--- config.mk ---
export PLATFORM = asap7
export DESIGN_NAME = mac_tx_frame_fifo_flat
export DESIGN_NICKNAME = d
export VERILOG_FILES = /design/src/rtl/mac_tx_frame_fifo_pkg.sv /design/src/rtl/mac_tx_frame_fifo_if.sv /design/src/rtl/mac_fifo_ram.sv /design/src/rtl/mac_tx_frame_fifo.sv /design/src/flat_wrapper.sv
export SDC_FILE = /design/constraint.sdc
export NUM_CORES = 1
export LEC_CHECK = 0
export BUFFER_PORTS_ARGS = -buffer_cell BUFx2_ASAP7_75t_R
export CORE_UTILIZATION = 45
export CORNER = TC
export DETAILED_ROUTE_END_ITERATION = 7
export SYNTH_ARGS = -nofsm -noshare
export SYNTH_HDL_FRONTEND = slang
export SYNTH_SLANG_ARGS = --single-unit
--- constraint.sdc ---
# times in ps, capacitances in fF
create_clock -name i_clk -period 520 [get_ports i_clk]
set_input_delay 104 -clock i_clk [delete_from_list [all_inputs] [get_ports i_clk]]
set_output_delay 104 -clock i_clk [all_outputs]
set_load 5 [all_outputs]
--- src/rtl/mac_tx_frame_fifo_pkg.sv ---
// Shared MAC TX parameters, lane-word payload type and pointer-width helper
// for the frame-aware TX FIFO.
package mac_tx_frame_fifo_pkg;

    localparam int unsigned MAC_N_CHANNELS   = 4;
    localparam int unsigned MAC_W_BYTE       = 8;
    localparam int unsigned MAC_W_DATA       = MAC_N_CHANNELS * MAC_W_BYTE;
    localparam int unsigned N_MAC_TX_FIFO    = 16;
    localparam int unsigned MAC_AFULL_THRESH = 12;

    typedef struct packed {
        logic                      last;
        logic [MAC_N_CHANNELS-1:0] ctrl;
        logic [MAC_W_DATA-1:0]     data;
    } mac_lane_word_t;

    // Pointer width carries one extra wrap bit above the address bits.
    function automatic int unsigned ptr_width(input int unsigned depth);
        return $clog2(depth) + 1;
    endfunction

endpackage

--- src/rtl/mac_tx_frame_fifo_if.sv ---
// Write/read/status bundle between the MAC TX framer, the frame FIFO and the PCS encoder.
interface mac_tx_frame_fifo_if
    import mac_tx_frame_fifo_pkg::*;
#(
    parameter int unsigned N_CHANNELS = MAC_N_CHANNELS,
    parameter int unsigned W_BYTE     = MAC_W_BYTE,
    parameter int unsigned DEPTH      = N_MAC_TX_FIFO
);
    localparam int unsigned PW = ptr_width(DEPTH);

    logic                         i_wen;
    logic                         i_wlast;
    logic                         i_wabort;
    logic [N_CHANNELS-1:0]        i_wctrl;
    logic [N_CHANNELS*W_BYTE-1:0] i_wdata;
    logic                         i_ren;
    logic [N_CHANNELS-1:0]        o_rctrl;
    logic [N_CHANNELS*W_BYTE-1:0] o_rdata;
    logic                         o_rlast;
    logic                         o_empty;
    logic                         o_full;
    logic                         o_afull;
    logic [PW-1:0]                o_level;
    logic                         o_overflow;
    logic                         o_underflow;

    modport master (
        output i_wen, i_wlast, i_wabort, i_wctrl, i_wdata, i_ren,
        input  o_rctrl, o_rdata, o_rlast, o_empty, o_full, o_afull,
               o_level, o_overflow, o_underflow
    );

    modport slave (
        input  i_wen, i_wlast, i_wabort, i_wctrl, i_wdata, i_ren,
        output o_rctrl, o_rdata, o_rlast, o_empty, o_full, o_afull,
               o_level, o_overflow, o_underflow
    );

endinterface

--- src/rtl/mac_fifo_ram.sv ---
// 1W/1R register array: enable-gated synchronous write, asynchronous read, no reset.
module mac_fifo_ram #(
    parameter int unsigned DEPTH = 16,
    parameter int unsigned WIDTH = 37
) (
    input  logic                     clk,
    input  logic                     clk_en,
    input  logic                     we,
    input  logic [$clog2(DEPTH)-1:0] waddr,
    input  logic [WIDTH-1:0]         wdata,
    input  logic [$clog2(DEPTH)-1:0] raddr,
    output logic [WIDTH-1:0]         rdata
);

    logic [WIDTH-1:0] mem [DEPTH];

    always_ff @(posedge clk) begin
        if (clk_en && we) begin
            mem[waddr] <= wdata;
        end
    end

    assign rdata = mem[raddr];

endmodule

--- src/rtl/mac_tx_frame_fifo.sv ---
// Frame-aware TX FIFO: writes stay speculative until frame end, reads see committed
// frames only; abort rollback, overflow poison/drop, and underflow reporting.
module mac_tx_frame_fifo
    import mac_tx_frame_fifo_pkg::*;
#(
    parameter int unsigned N_CHANNELS   = MAC_N_CHANNELS,
    parameter int unsigned W_BYTE       = MAC_W_BYTE,
    parameter int unsigned DEPTH        = N_MAC_TX_FIFO,
    parameter int unsigned AFULL_THRESH = MAC_AFULL_THRESH
) (
    input  logic                i_clk,
    input  logic                i_reset_n,
    input  logic                i_clk_en,
    input  logic                i_clr,
    mac_tx_frame_fifo_if.slave  bus
);

    localparam int unsigned W_DATA = N_CHANNELS * W_BYTE;
    localparam int unsigned W_WORD = 1 + N_CHANNELS + W_DATA;
    localparam int unsigned AW     = $clog2(DEPTH);
    localparam int unsigned PW     = ptr_width(DEPTH);

    typedef logic [PW-1:0] ptr_t;

    typedef struct packed {
        logic                  last;
        logic [N_CHANNELS-1:0] ctrl;
        logic [W_DATA-1:0]     data;
    } lane_word_t;

    ptr_t       rptr_q, rptr_d;
    ptr_t       wspec_q, wspec_d;
    ptr_t       wcom_q, wcom_d;
    logic       poison_q, poison_d;
    logic       ovf_q, ovf_d;
    logic       unf_q, unf_d;
    logic       ram_we;
    ptr_t       occ;
    logic       full;
    logic       empty;
    lane_word_t wword;
    lane_word_t rword;

    // Status derived only from registered pointers
    assign occ   = wspec_q - rptr_q;
    assign full  = (occ == PW'(DEPTH));
    assign empty = (wcom_q == rptr_q);

    assign wword.last = bus.i_wlast;
    assign wword.ctrl = bus.i_wctrl;
    assign wword.data = bus.i_wdata;

    mac_fifo_ram #(
        .DEPTH (DEPTH),
        .WIDTH (W_WORD)
    ) u_ram (
        .clk    (i_clk),
        .clk_en (i_clk_en),
        .we     (ram_we),
        .waddr  (wspec_q[AW-1:0]),
        .wdata  (wword),
        .raddr  (rptr_q[AW-1:0]),
        .rdata  (rword)
    );

    // Next-state: clear beats abort beats write; read side independent except on clear
    always_comb begin
        rptr_d   = rptr_q;
        wspec_d  = wspec_q;
        wcom_d   = wcom_q;
        poison_d = poison_q;
        ovf_d    = 1'b0;
        unf_d    = 1'b0;
        ram_we   = 1'b0;

        if (i_clr) begin
            rptr_d   = '0;
            wspec_d  = '0;
            wcom_d   = '0;
            poison_d = 1'b0;
        end else begin
            if (bus.i_ren) begin
                if (empty) begin
                    unf_d = 1'b1;
                end else begin
                    rptr_d = rptr_q + PW'(1);
                end
            end

            if (bus.i_wabort) begin
                wspec_d  = wcom_q;
                poison_d = 1'b0;
            end else if (bus.i_wen) begin
                if (!full) begin
                    ram_we  = 1'b1;
                    wspec_d = wspec_q + PW'(1);
                    if (bus.i_wlast) begin
                        if (poison_q) begin
                            wspec_d  = wcom_q;
                            poison_d = 1'b0;
                        end else begin
                            wcom_d = wspec_q + PW'(1);
                        end
                    end
                end else begin
                    // Dropped word taints the frame; its last word discards it whole
                    ovf_d = 1'b1;
                    if (bus.i_wlast) begin
                        wspec_d  = wcom_q;
                        poison_d = 1'b0;
                    end else begin
                        poison_d = 1'b1;
                    end
                end
            end
        end
    end

    always_ff @(posedge i_clk or negedge i_reset_n) begin
        if (!i_reset_n) begin
            rptr_q   <= '0;
            wspec_q  <= '0;
            wcom_q   <= '0;
            poison_q <= 1'b0;
            ovf_q    <= 1'b0;
            unf_q    <= 1'b0;
        end else if (i_clk_en) begin
            rptr_q   <= rptr_d;
            wspec_q  <= wspec_d;
            wcom_q   <= wcom_d;
            poison_q <= poison_d;
            ovf_q    <= ovf_d;
            unf_q    <= unf_d;
        end
    end

    assign bus.o_rlast     = rword.last;
    assign bus.o_rctrl     = rword.ctrl;
    assign bus.o_rdata     = rword.data;
    assign bus.o_empty     = empty;
    assign bus.o_full      = full;
    assign bus.o_afull     = (occ >= PW'(AFULL_THRESH));
    assign bus.o_level     = wcom_q - rptr_q;
    assign bus.o_overflow  = ovf_q;
    assign bus.o_underflow = unf_q;

endmodule

--- src/flat_wrapper.sv ---
// flat-port wrapper written by rule: the top's interface ports become plain ports
module mac_tx_frame_fifo_flat import mac_tx_frame_fifo_pkg::*;
#(
    parameter int unsigned N_CHANNELS   = MAC_N_CHANNELS,
    parameter int unsigned W_BYTE       = MAC_W_BYTE,
    parameter int unsigned DEPTH        = N_MAC_TX_FIFO,
    parameter int unsigned AFULL_THRESH = MAC_AFULL_THRESH
)
  (i_clk, i_reset_n, i_clk_en, i_clr, bus_i_wen, bus_i_wlast, bus_i_wabort, bus_i_wctrl, bus_i_wdata, bus_i_ren, bus_o_rctrl, bus_o_rdata, bus_o_rlast, bus_o_empty, bus_o_full, bus_o_afull, bus_o_level, bus_o_overflow, bus_o_underflow);
  mac_tx_frame_fifo_if #(.N_CHANNELS(N_CHANNELS), .W_BYTE(W_BYTE), .DEPTH(DEPTH)) bus_i ();
  input  logic i_clk;
  input  logic i_reset_n;
  input  logic i_clk_en;
  input  logic i_clr;
  input wire logic [$bits(bus_i.i_wen)-1:0] bus_i_wen;
  input wire logic [$bits(bus_i.i_wlast)-1:0] bus_i_wlast;
  input wire logic [$bits(bus_i.i_wabort)-1:0] bus_i_wabort;
  input wire logic [$bits(bus_i.i_wctrl)-1:0] bus_i_wctrl;
  input wire logic [$bits(bus_i.i_wdata)-1:0] bus_i_wdata;
  input wire logic [$bits(bus_i.i_ren)-1:0] bus_i_ren;
  output wire logic [$bits(bus_i.o_rctrl)-1:0] bus_o_rctrl;
  output wire logic [$bits(bus_i.o_rdata)-1:0] bus_o_rdata;
  output wire logic [$bits(bus_i.o_rlast)-1:0] bus_o_rlast;
  output wire logic [$bits(bus_i.o_empty)-1:0] bus_o_empty;
  output wire logic [$bits(bus_i.o_full)-1:0] bus_o_full;
  output wire logic [$bits(bus_i.o_afull)-1:0] bus_o_afull;
  output wire logic [$bits(bus_i.o_level)-1:0] bus_o_level;
  output wire logic [$bits(bus_i.o_overflow)-1:0] bus_o_overflow;
  output wire logic [$bits(bus_i.o_underflow)-1:0] bus_o_underflow;
  assign bus_i.i_wen = bus_i_wen;
  assign bus_i.i_wlast = bus_i_wlast;
  assign bus_i.i_wabort = bus_i_wabort;
  assign bus_i.i_wctrl = bus_i_wctrl;
  assign bus_i.i_wdata = bus_i_wdata;
  assign bus_i.i_ren = bus_i_ren;
  assign bus_o_rctrl = bus_i.o_rctrl;
  assign bus_o_rdata = bus_i.o_rdata;
  assign bus_o_rlast = bus_i.o_rlast;
  assign bus_o_empty = bus_i.o_empty;
  assign bus_o_full = bus_i.o_full;
  assign bus_o_afull = bus_i.o_afull;
  assign bus_o_level = bus_i.o_level;
  assign bus_o_overflow = bus_i.o_overflow;
  assign bus_o_underflow = bus_i.o_underflow;
  mac_tx_frame_fifo #(.N_CHANNELS(N_CHANNELS), .W_BYTE(W_BYTE), .DEPTH(DEPTH), .AFULL_THRESH(AFULL_THRESH)) u_core (.i_clk(i_clk), .i_reset_n(i_reset_n), .i_clk_en(i_clk_en), .i_clr(i_clr), .bus(bus_i));
endmodule
# Word-level counts from Yosys, hierarchy flattened

Memories as Yosys holds them, arrays and structs flattened.
Index checks and enable logic that the tools add are counted.

Latch bits: 0
Bits in read-only memories: 0
Memories: 1
Flip-flop bits (word level): 18
Logic and storage cells: 62
Input port bits: 44
Bits in writable memories: 592

Memory list:

| name             | words | bits a word | read ports | clocked after Yosys merged registers in | wr ports | line               | text |
|---|---|---|---|---|---|---|---|
| u_core.u_ram.mem | 16    | 37          | 1          | 0                                       | 1        | mac_fifo_ram.sv:15 | `logic [WIDTH-1:0] mem [DEPTH];` |

Multiply operators: 0
Divide/modulo/power cells: 0
Shift-type cells: 0
Order comparisons: 1
Eq/ne operators: 6
Add/sub/neg operators: 4
Mux-type cells: 34
Bitwise gates (word level): 0
Reductions and logical operators: 10

Operators with widths:

| operator              | number |
|---|---|
| $mux W5               | 15 |
| $mux W1               | 19 |
| $add A5 B1 Y5 const B | 2 |
| $sub A5 B5 Y5         | 2 |
| $reduce_and A3 Y1     | 3 |
| $ne A2 B2 Y1 const B  | 3 |
| $reduce_bool A2 Y1    | 3 |
| $eq A5 B5 Y1          | 1 |
| $eq A5 B5 Y1 const B  | 1 |
| $ge A5 B4 Y1 const B  | 1 |
| $reduce_and A5 Y1     | 1 |
| $ne A4 B4 Y1 const B  | 1 |
| $reduce_bool A4 Y1    | 1 |
| $reduce_bool A3 Y1    | 1 |
| $logic_and A1 B1 Y1   | 1 |

# Depth between registers and ports, before layout

Gate-level depths: netlist (run 1).

Word-level depth: 9
Gate-level depth with buffers: 13

# By module

Synthesis (run 1) repeated with hierarchy kept, for this count alone.

Cells, all modules: 3293
Area total of the unflattened synthesis: 423.899 µm²

By module, submodules not included:

| module            | cells an instance | seq. area each (µm²) | instances | area an instance (µm²) |
|---|---|---|---|---|
| mac_fifo_ram      | 3094              | 172.627              | 1         | 398.107 |
| mac_tx_frame_fifo | 199               | 6.823                | 1         | 25.792 |

# Worst setup path before layout (run 1)

Ideal clock, no wire load.

Kind: reg-to-reg
From: reg u_core.rptr_q[4]
To: mem u_core.u_ram.mem[9][1]
Cell stages (with the launch flop): 11
Required time: 500.2 ps
Path slack: 50.6 ps
Arrival: 449.6 ps
Cell sequence: DFFASRHQNx1 > XNOR2x1 > OA211x2 > OA21x2 > OR5x1 > BUFx2 > AOI211x1 > BUFx6f > BUFx6f > AND3x1 > AO21x2

Cells in the longest elaborated chain, start to end: 9

RTL lines:

| item                          | line                     | text |
|---|---|---|
| from (decl)                   | mac_tx_frame_fifo.sv:31  | `ptr_t rptr_q, rptr_d;` |
| from (signal assigned)        | mac_tx_frame_fifo.sv:128 | `rptr_q <= rptr_d;` |
| $sub A5 B5 Y5                 | mac_tx_frame_fifo.sv:45  | `assign occ = wspec_q - rptr_q;` |
| $eq A5 B5 Y1                  | mac_tx_frame_fifo.sv:46  | `assign full = (occ == PW'(DEPTH));` |
| $mux W1                       | mac_tx_frame_fifo.sv:94  | `if (!full) begin` |
| $mux W1                       | mac_tx_frame_fifo.sv:93  | `end else if (bus.i_wen) begin` |
| $mux W1                       | mac_tx_frame_fifo.sv:90  | `if (bus.i_wabort) begin` |
| $mux W1                       | mac_tx_frame_fifo.sv:76  | `if (i_clr) begin` |
| $logic_and A1 B1 Y1           | mac_fifo_ram.sv:18       | `if (clk_en && we) begin` |
| $mux W1                       | mac_fifo_ram.sv:18       |  |
| $mux W1 (not written as such) | mac_fifo_ram.sv:19       | `mem[waddr] <= wdata;` |
| to (decl)                     | mac_fifo_ram.sv:15       |  |

Every way passes these cells.

# Final worst setup path (run 1)

From: reg u_core.rptr_q[0]
To: out bus_o_rdata[10]

Cells in the longest elaborated chain, start to end: 1

RTL lines:

| item            | line               | text |
|---|---|---|
| $mem_v2 Z16 W37 | --                 |  |
| to (decl)       | flat_wrapper.sv:22 | `output wire logic [$bits(bus_i.o_rdata)-1:0] bus_o_rdata;` |

Every way passes these cells.

==> out/results.tsv, run 1 <==
stage	metric	value	unit
status	run_status	complete, but fails checks	
status	violations	setup timing	
critical_path	startpoint_type	flip-flop	
detailed_routing	antenna_left	0	
logic_synthesis	syn_inst	3598	
layout	multi_input_area	212	sq um
place	dp.final_hpwl	6.74	mm
logic_synthesis	synth.cell_area	434	sq um
clock_tree	clockRootBuffer	BUFx8	
critical_path	crit_start	u_core.rptr_q[0]	
grt	grt_max_degree	78	
power_and_ir_drop	p_per_area	11800	nW/um^2
logic_synthesis	synth_flop_cell	DFFHQNx1	
sta	clock.fmax	1880	MHz
clock_tree	clk_pin_slew	16	ps
grt	grt_pass1_wl	17.8	mm
detailed_routing	via_count	34000	
logic_synthesis	ys_ff_latch	610	
grt	overflow	0	
place	port_buffers	90	
critical_path	r2r_slack	6	ps
floorplanning	die-area	1090	sq um
logic_synthesis	synth_top_area_share	0.398	
layout	syn_to_final_growth	7.98	%
clock_tree	cts_buffers	36	
sta	relSlewSlack	0.446	
logic_synthesis	async_flop_share	0.0295	
detailed_routing	wl_m4	1.48	mm
clock_tree	clkLatencyLatePin	97	ps
sta	worst_pin_slew	177	ps
critical_path	path_class	reg -> out	
clock_tree	h-tree-depth	2	
job	max_cap_viol_count	0	
place	place_area	437	sq um
detailed_routing	drtIter0Drc	750	
sta	drv_slew	0	
sta	finalHoldViolCount	0	
clock_tree	cts_hold_buf	0	
critical_path	r2r.worst_path.cells	13	
detailed_routing	viasPerCell	8.70	
sta	fin_crit_sh	1.02	
grt	grt_usage	0.130	
place	gp_congestion	0.564	
floorplanning	die_h	33.1	um
power_and_ir_drop	ir_drop	5.39	mV
place	dp_cells	3766	
layout	regArea	179	sq um
detailed_routing	wl_per_cell	3.23	um
critical_path	r2r_start	u_core.rptr_q[1]	
floorplanning	num_io_pins	91	
critical_path	required	416	ps
clock_tree	cts_tree	done	
critical_path	critPathCaptureType	primary output	
floorplanning	start_util	0.455	
min_path	hp-class	in -> async	
layout	drive_gt1_frac	0.272	
sta	setup_slack	-11.0	ps
layout	postLayoutCellArea	469	sq um
critical_path	endpoint	bus_o_rdata[10]	
sta	period_needed	531	ps
clock_tree	cts.sinks	610	
layout	fillers	4806	
sta	setup_viol	24	
critical_path	reg2reg_to	u_core.u_ram.mem[6][13]	
floorplanning	std_cell_rows	114	
detailed_routing	wl	12.6	mm
floorplanning	die_x	33.1	um
detailed_routing	top_layer_used	M5	
critical_path	crit_top_cell	OA211x2	
logic_synthesis	synth.avg_cell_area	0.121	sq um
logic_synthesis	yosysTopAreaCell	DFFHQNx1	
critical_path	path_max_fanout	7	
layout	final_cells	3911	
layout	n_antenna_cell	0	
sta	rsz0062_at_grt	true	
logic_synthesis	synth_area_leaders	DFFHQNx1 40%, AO21x1 9.9%, NAND2x1 9.7%	
critical_path	cp_slowest_stage_delay	59	ps
logic_synthesis	synth_warnings	1	
power_and_ir_drop	p_leak	469	nW
critical_path	cp.arrival	427	ps
detailed_routing	drc	0	
detailed_routing	wl_m2	4.66	mm
logic_synthesis	synth.distinct_cells	41	
layout	final_nets	3645	
clock_tree	cts_max_path_buffers	3	
sta	skew	10.5	ps
grt	grt_pass1_vias	29400	
detailed_routing	wl_m3	6.24	mm
detailed_routing	dr.pass1.iters	4	
critical_path	critPathSlowestCell	DFFASRHQNx1	
logic_synthesis	synth_seq_area_share	0.413	
critical_path	path_cells	BUFx6f > BUFx12f > BUFx16f > NAND2x1 > OA211x2 > OR3x1 > OA211x2 > AO21x1 > BUFx3	
floorplanning	coreArea	954	sq um
layout by cell type (no fill, tap or decap), types with 10 or more instances in the layout:
cell type | netlist | layout
NAND2x1 | 482 | 465
BUFx8 | 0 | 10
OA21x2 | 252 | 252
TIEHIx1 | 1 | 18
BUFx2 | 319 | 58
BUFx6f | 8 | 48
BUFx10 | 0 | 16
DFFASRHQNx1 | 18 | 18
BUFx3 | 8 | 124
AO21x1 | 490 | 483
NOR2x1 | 27 | 27
NAND2x2 | 4 | 21
OR3x1 | 93 | 93
BUFx16f | 0 | 42
AND3x1 | 447 | 447
DFFHQNx1 | 592 | 592
OA211x2 | 266 | 266
BUFx12f | 0 | 21
AO21x2 | 60 | 67
OR4x1 | 13 | 13
BUFx4f | 0 | 14
INVx1 | 435 | 433
Yosys cell counts, types with 2 or more instances:
cell	instances
XOR2x2	5
BUFx2	319
AOI211x1	4
INVx2	2
BUFx6f	8
NAND3x1	3
OR4x1	13
FAx1	2
AND4x1	7
AO32x1	9
AND2x2	6
DFFHQNx1	592
AO21x2	60
OR3x1	93
OR2x2	3
AOI21x1	6
BUFx3	8
MAJx2	2
INVx1	435
AOI22x1	2
OAI21x1	7
OR5x1	2
AO211x2	2
OA21x2	252
AO22x1	5
NOR2x1	27
DFFASRHQNx1	18
NAND2x2	4
AND3x1	447
AO21x1	490
OA211x2	266
NAND2x1	482
XNOR2x2	9
metal layers:
metal / GRT usage / up-vias
M7: 0 / -
M6: 0 / 0
M2: 0.314 / 19200
M4: 0.0202 / 180
M5: 0.0194 / 0
M1: - / 12000
M3: 0.276 / 2610
power breakdown:
group | total, mW | switching (mW) | leakage (nW) | internal (mW)
clock | 1.07 | 0.512 | 22.1 | 0.555
sequential | 1.75 | 0.0894 | 132 | 1.67
combinational | 2.73 | 1.36 | 315 | 1.37
total | 5.55 | 1.96 | 469 | 3.59
how the worst min path moves through the flow:
stage / start / end / slack [ps] / depth (start not counted)
after global placement: u_core.u_ram.mem[4][36] / u_core.u_ram.mem[4][36] / 56 / 1
after detailed placement: u_core.u_ram.mem[4][36] / u_core.u_ram.mem[4][36] / 56 / 1
after floorplan: u_core.u_ram.mem[2][36] / u_core.u_ram.mem[2][36] / 54 / 1
after global routing: i_reset_n / u_core.wspec_q[2] / 12 / 1
final: i_reset_n / u_core.wcom_q[3] / 17 / 1
after CTS: i_reset_n / u_core.wspec_q[2] / 11 / 1
worst max-delay path: cells and delay by family, from the launching register on:
kind                   cells  cell delay (ps)
buffers and inverters      4              108
DFF                        1               59
and+or+nand+nor            2               39
AOI/OAI and AO/OA          3              103
repair_timing:
| item | in CTS | in global routing |
|---|---|---|
| pin swaps | 57 | 27 |
| gates cloned | 20 | 19 |
| endpoints found under the hold margin | 0 | 0 |
| resized for setup | 122 | 72 |
| setup endpoints to repair | 42 | 52 |
| setup buffers | 28 | 18 |
sequential cells by signal, indices dropped and copies added, names as in the netlist:
register / count
u_core.poison_q: 1
u_core.wcom_q: 5
u_core.bus.o_underflow: 1
u_core.u_ram.mem: 592
u_core.rptr_q: 5
u_core.bus.o_overflow: 1
u_core.wspec_q: 5
metrics by stage:
stage	worst slack [ps]	setup TNS (ps)	util	power [mW]	hold WS, ps
4_1_cts	-6.96	-106	0.485	5.39	10.8
3_3_place_gp	34.0	0	0.458	4.08	55.8
3_5_place_dp	33.9	0	0.458	4.09	56.3
2_1_floorplan	50.6	0	-	3.73	53.6
6_report	-11.0	-116	0.491	5.55	16.8
5_1_grt	-24.8	-597	0.491	5.68	12.2
cell families after synthesis:
group | share of synthesized area
flops | 0.413
xor+xnor | 0.00557
simple gates | 0.221
fa+ha+maj | 0.00154
compound gates | 0.256
other cells | 0.000101
buf+inv | 0.102
final cells by class:
| cell class | count | share of cell area |
|---|---|---|
| clock buffers | 56 | 0.0294 |
| clock inverters | 8 | 0.00215 |
| inverters | 437 | 0.0411 |
| multi-input cells | 2215 | 0.451 |
| flip-flops and latches | 610 | 0.383 |
| well taps | 286 | 0.0178 |
| tie cells | 18 | 0.00168 |
| repair buffers | 281 | 0.0739 |
(Power assumes the default switching activity.)
==> inputs of run 2 (changes only) <==
--- a/config.mk
+++ b/config.mk
@@ -6,9 +6,10 @@
 export NUM_CORES = 1
 export LEC_CHECK = 0
 export BUFFER_PORTS_ARGS = -buffer_cell BUFx2_ASAP7_75t_R
-export CORE_UTILIZATION = 45
+export CORE_UTILIZATION = 50
 export CORNER = TC
 export DETAILED_ROUTE_END_ITERATION = 7
+export PLACE_DENSITY = 0.68
 export SYNTH_ARGS = -nofsm -noshare
 export SYNTH_HDL_FRONTEND = slang
 export SYNTH_SLANG_ARGS = --single-unit
==> constraint.sdc (replaced) <==
# times in ps, capacitances in fF
create_clock -name i_clk -period 655 [get_ports i_clk]
set_input_delay 131 -clock i_clk [delete_from_list [all_inputs] [get_ports i_clk]]
set_output_delay 131 -clock i_clk [all_outputs]
set_load 5 [all_outputs]
==> run 2 against run 1 <==
The flow now finishes without violations. Setup slack better by 23 ps. Hold slack better by 24 ps. Count of clock-buffer cells in the layout is 4 lower. Sequential share of layout area is 1.9 points higher. Sequential power shrank 21%. Clock power fell by 22%. Global-route usage fell by 0.071 points.
==> out/results.tsv, run 2 (same netlist as run 1, synthesis figures left out) <==
stage	metric	value	unit	change
clock_tree	h-tree-depth	2		unchanged
floorplanning	die_h	31.5	um	-4.8%
floorplanning	coreArea	858	sq um	-10%
layout	syn_to_final_growth	2.94	%	
sta	setup_slack	11.7	ps	+22.7 ps
clock_tree	cts_buffers	35		-2.8%
detailed_routing	viasPerCell	8.48		-2.6%
critical_path	r2r_start	u_core.rptr_q[1]		
detailed_routing	wl_m2	4.28	mm	-8.1%
power_and_ir_drop	p_per_area	9000	nW/um^2	-24%
sta	whs	40.5	ps	+23.8 ps
grt	overflow	0		unchanged
grt	grt_max_degree	123		+58%
grt	grt_pass1_wl	16.1	mm	-9.6%
critical_path	required	524	ps	+108 ps
sta	finalHoldViolCount	0		unchanged
clock_tree	clk_pin_slew	18	ps	+2 ps
sta	fin_crit_sh	0.982		
power_and_ir_drop	power	4.02	mW	-28%
power_and_ir_drop	ir_drop	5.69	mV	+5.5%
critical_path	critPathCaptureType	primary output		
floorplanning	std_cell_rows	108		-5.3%
layout	final_common_cell	DFFHQNx1		
place	gp_congestion	0.555		-1.7%
critical_path	startpoint_type	flip-flop		
sta	drv_slew	0		unchanged
clock_tree	cts_tree	done		
detailed_routing	antenna_left	0		unchanged
critical_path	path_max_fanout	81		+74
clock_tree	clockRootBuffer	BUFx8		
critical_path	cp.arrival	512	ps	+85 ps
job	max_cap_viol_count	0		unchanged
layout	final_core_util	0.521		+0.0294
floorplanning	start_util	0.506		+0.0508
sta	skew	13.2	ps	+2.64 ps
layout	n_antenna_cell	0		unchanged
place	place_area	432	sq um	-1.3%
critical_path	path_class	reg -> out		
detailed_routing	via_count	32000		-6.1%
critical_path	crit_start	u_core.rptr_q[1]		
critical_path	endpoint	bus_o_rdata[31]		
layout	mostFrequentLayoutCells	592 x DFFHQNx1, 486 x AO21x1, 482 x NAND2x1		
clock_tree	cts_max_path_buffers	3		unchanged
layout	largest_reg_flops	592		unchanged
sta	worst_pin_slew	263	ps	+85.1 ps
detailed_routing	wl	11.1	mm	-12%
clock_tree	cts_hold_buf	0		unchanged
sta	setup_viol	0		-100%
detailed_routing	wl_m3	5.34	mm	-14%
min_path	hp-class	in -> async		
clock_tree	cts.sinks	610		unchanged
place	port_buffers	90		unchanged
detailed_routing	drtIter0Drc	720		-4.0%
floorplanning	die_x	31.5	um	-4.8%
clock_tree	clkLatencyLatePin	99	ps	about the same
sta	period_needed	643	ps	
place	pre_cts_ws	66.7	ps	+32.8 ps
layout	largest-register	u_core.u_ram.mem		
floorplanning	num_io_pins	91		unchanged
power_and_ir_drop	p_leak	429	nW	-8.6%
detailed_routing	wl_m4	1.31	mm	-12%
layout	final_nets	3518		-3.5%
layout	postLayoutCellArea	447	sq um	-4.7%
critical_path	r2r.worst_path.cells	8		-5
grt	grt_usage	0.129		-0.000715
critical_path	reg2reg_to	u_core.u_ram.mem[0][31]		
detailed_routing	drc	0		unchanged
place	dp.final_hpwl	5.93	mm	-12%
layout	drive_gt1_frac	0.239		-0.0322
grt	grt_pass1_vias	27100		-7.9%
sta	relSlewSlack	0.180		-0.266
sta	clock.fmax	1550	MHz	
detailed_routing	wl_per_cell	2.94	um	-8.9%
status	run_status	finished, final reports clean		
critical_path	r2r_slack	45	ps	+39 ps
detailed_routing	dr.pass1.iters	4		unchanged
floorplanning	die-area	990	sq um	-9.4%
[run 2: cell type report]
cell class	instances	area, sq um
fill	4584	411
tap	271	7.90
clock buffer	52	13.0
timing repair buffer	155	14.4
tie	18	0.787
inverter	437	19.2
clock inverter	12	1.78
sequential	610	179
multi-input combinational	2215	211
[run 2: how the worst min path moves through the flow]
stage	start	end	depth (start not counted)
final	i_reset_n	u_core.rptr_q[1]	1
after global routing	i_reset_n	u_core.wcom_q[3]	1
after CTS	i_reset_n	u_core.wcom_q[3]	1
after detailed placement	u_core.u_ram.mem[2][36]	u_core.u_ram.mem[2][36]	1
after global placement	u_core.u_ram.mem[2][36]	u_core.u_ram.mem[2][36]	1
after floorplan	u_core.u_ram.mem[2][36]	u_core.u_ram.mem[2][36]	1
[run 2: per-layer routing]
metal  share of wire  up-vias  GRT usage
M1                 -    11800          -
M2              0.39    18000      0.321
M3              0.48     2080      0.266
M4              0.12      145     0.0252
M5             0.015        0     0.0159
M6                 0        0          0
M7                 0        -          0
[run 2: metrics by stage]
step / setup TNS, ps / instances
after floorplan: 0 / 3615
after global placement: 0 / 3702
after detailed placement: 0 / 3702
after CTS: 0 / 3766
after global routing: -1.73 / 3770
final: 0 / 3770
[run 2: power breakdown]
group          internal [mW]  switching, mW  leakage [nW]
Clock                  0.421          0.409          21.4
Sequential              1.32         0.0703           132
Combinational          0.855          0.944           276
Total                   2.60           1.42           429
[run 2: critical path, stage by stage, from the launching register on]
cell	delay (ps)
DFFASRHQNx1	70
BUFx3	58
BUFx6f	63
OA211x2	72
OR3x1	30
OA211x2	36
AO21x1	24
BUFx2	30
[run 2: what timing repair did]
action,4_1_cts,5_1_grt
pin swaps,0,1
setup buffers,0,3
setup endpoints to repair,1,3
gates resized for setup,1,0
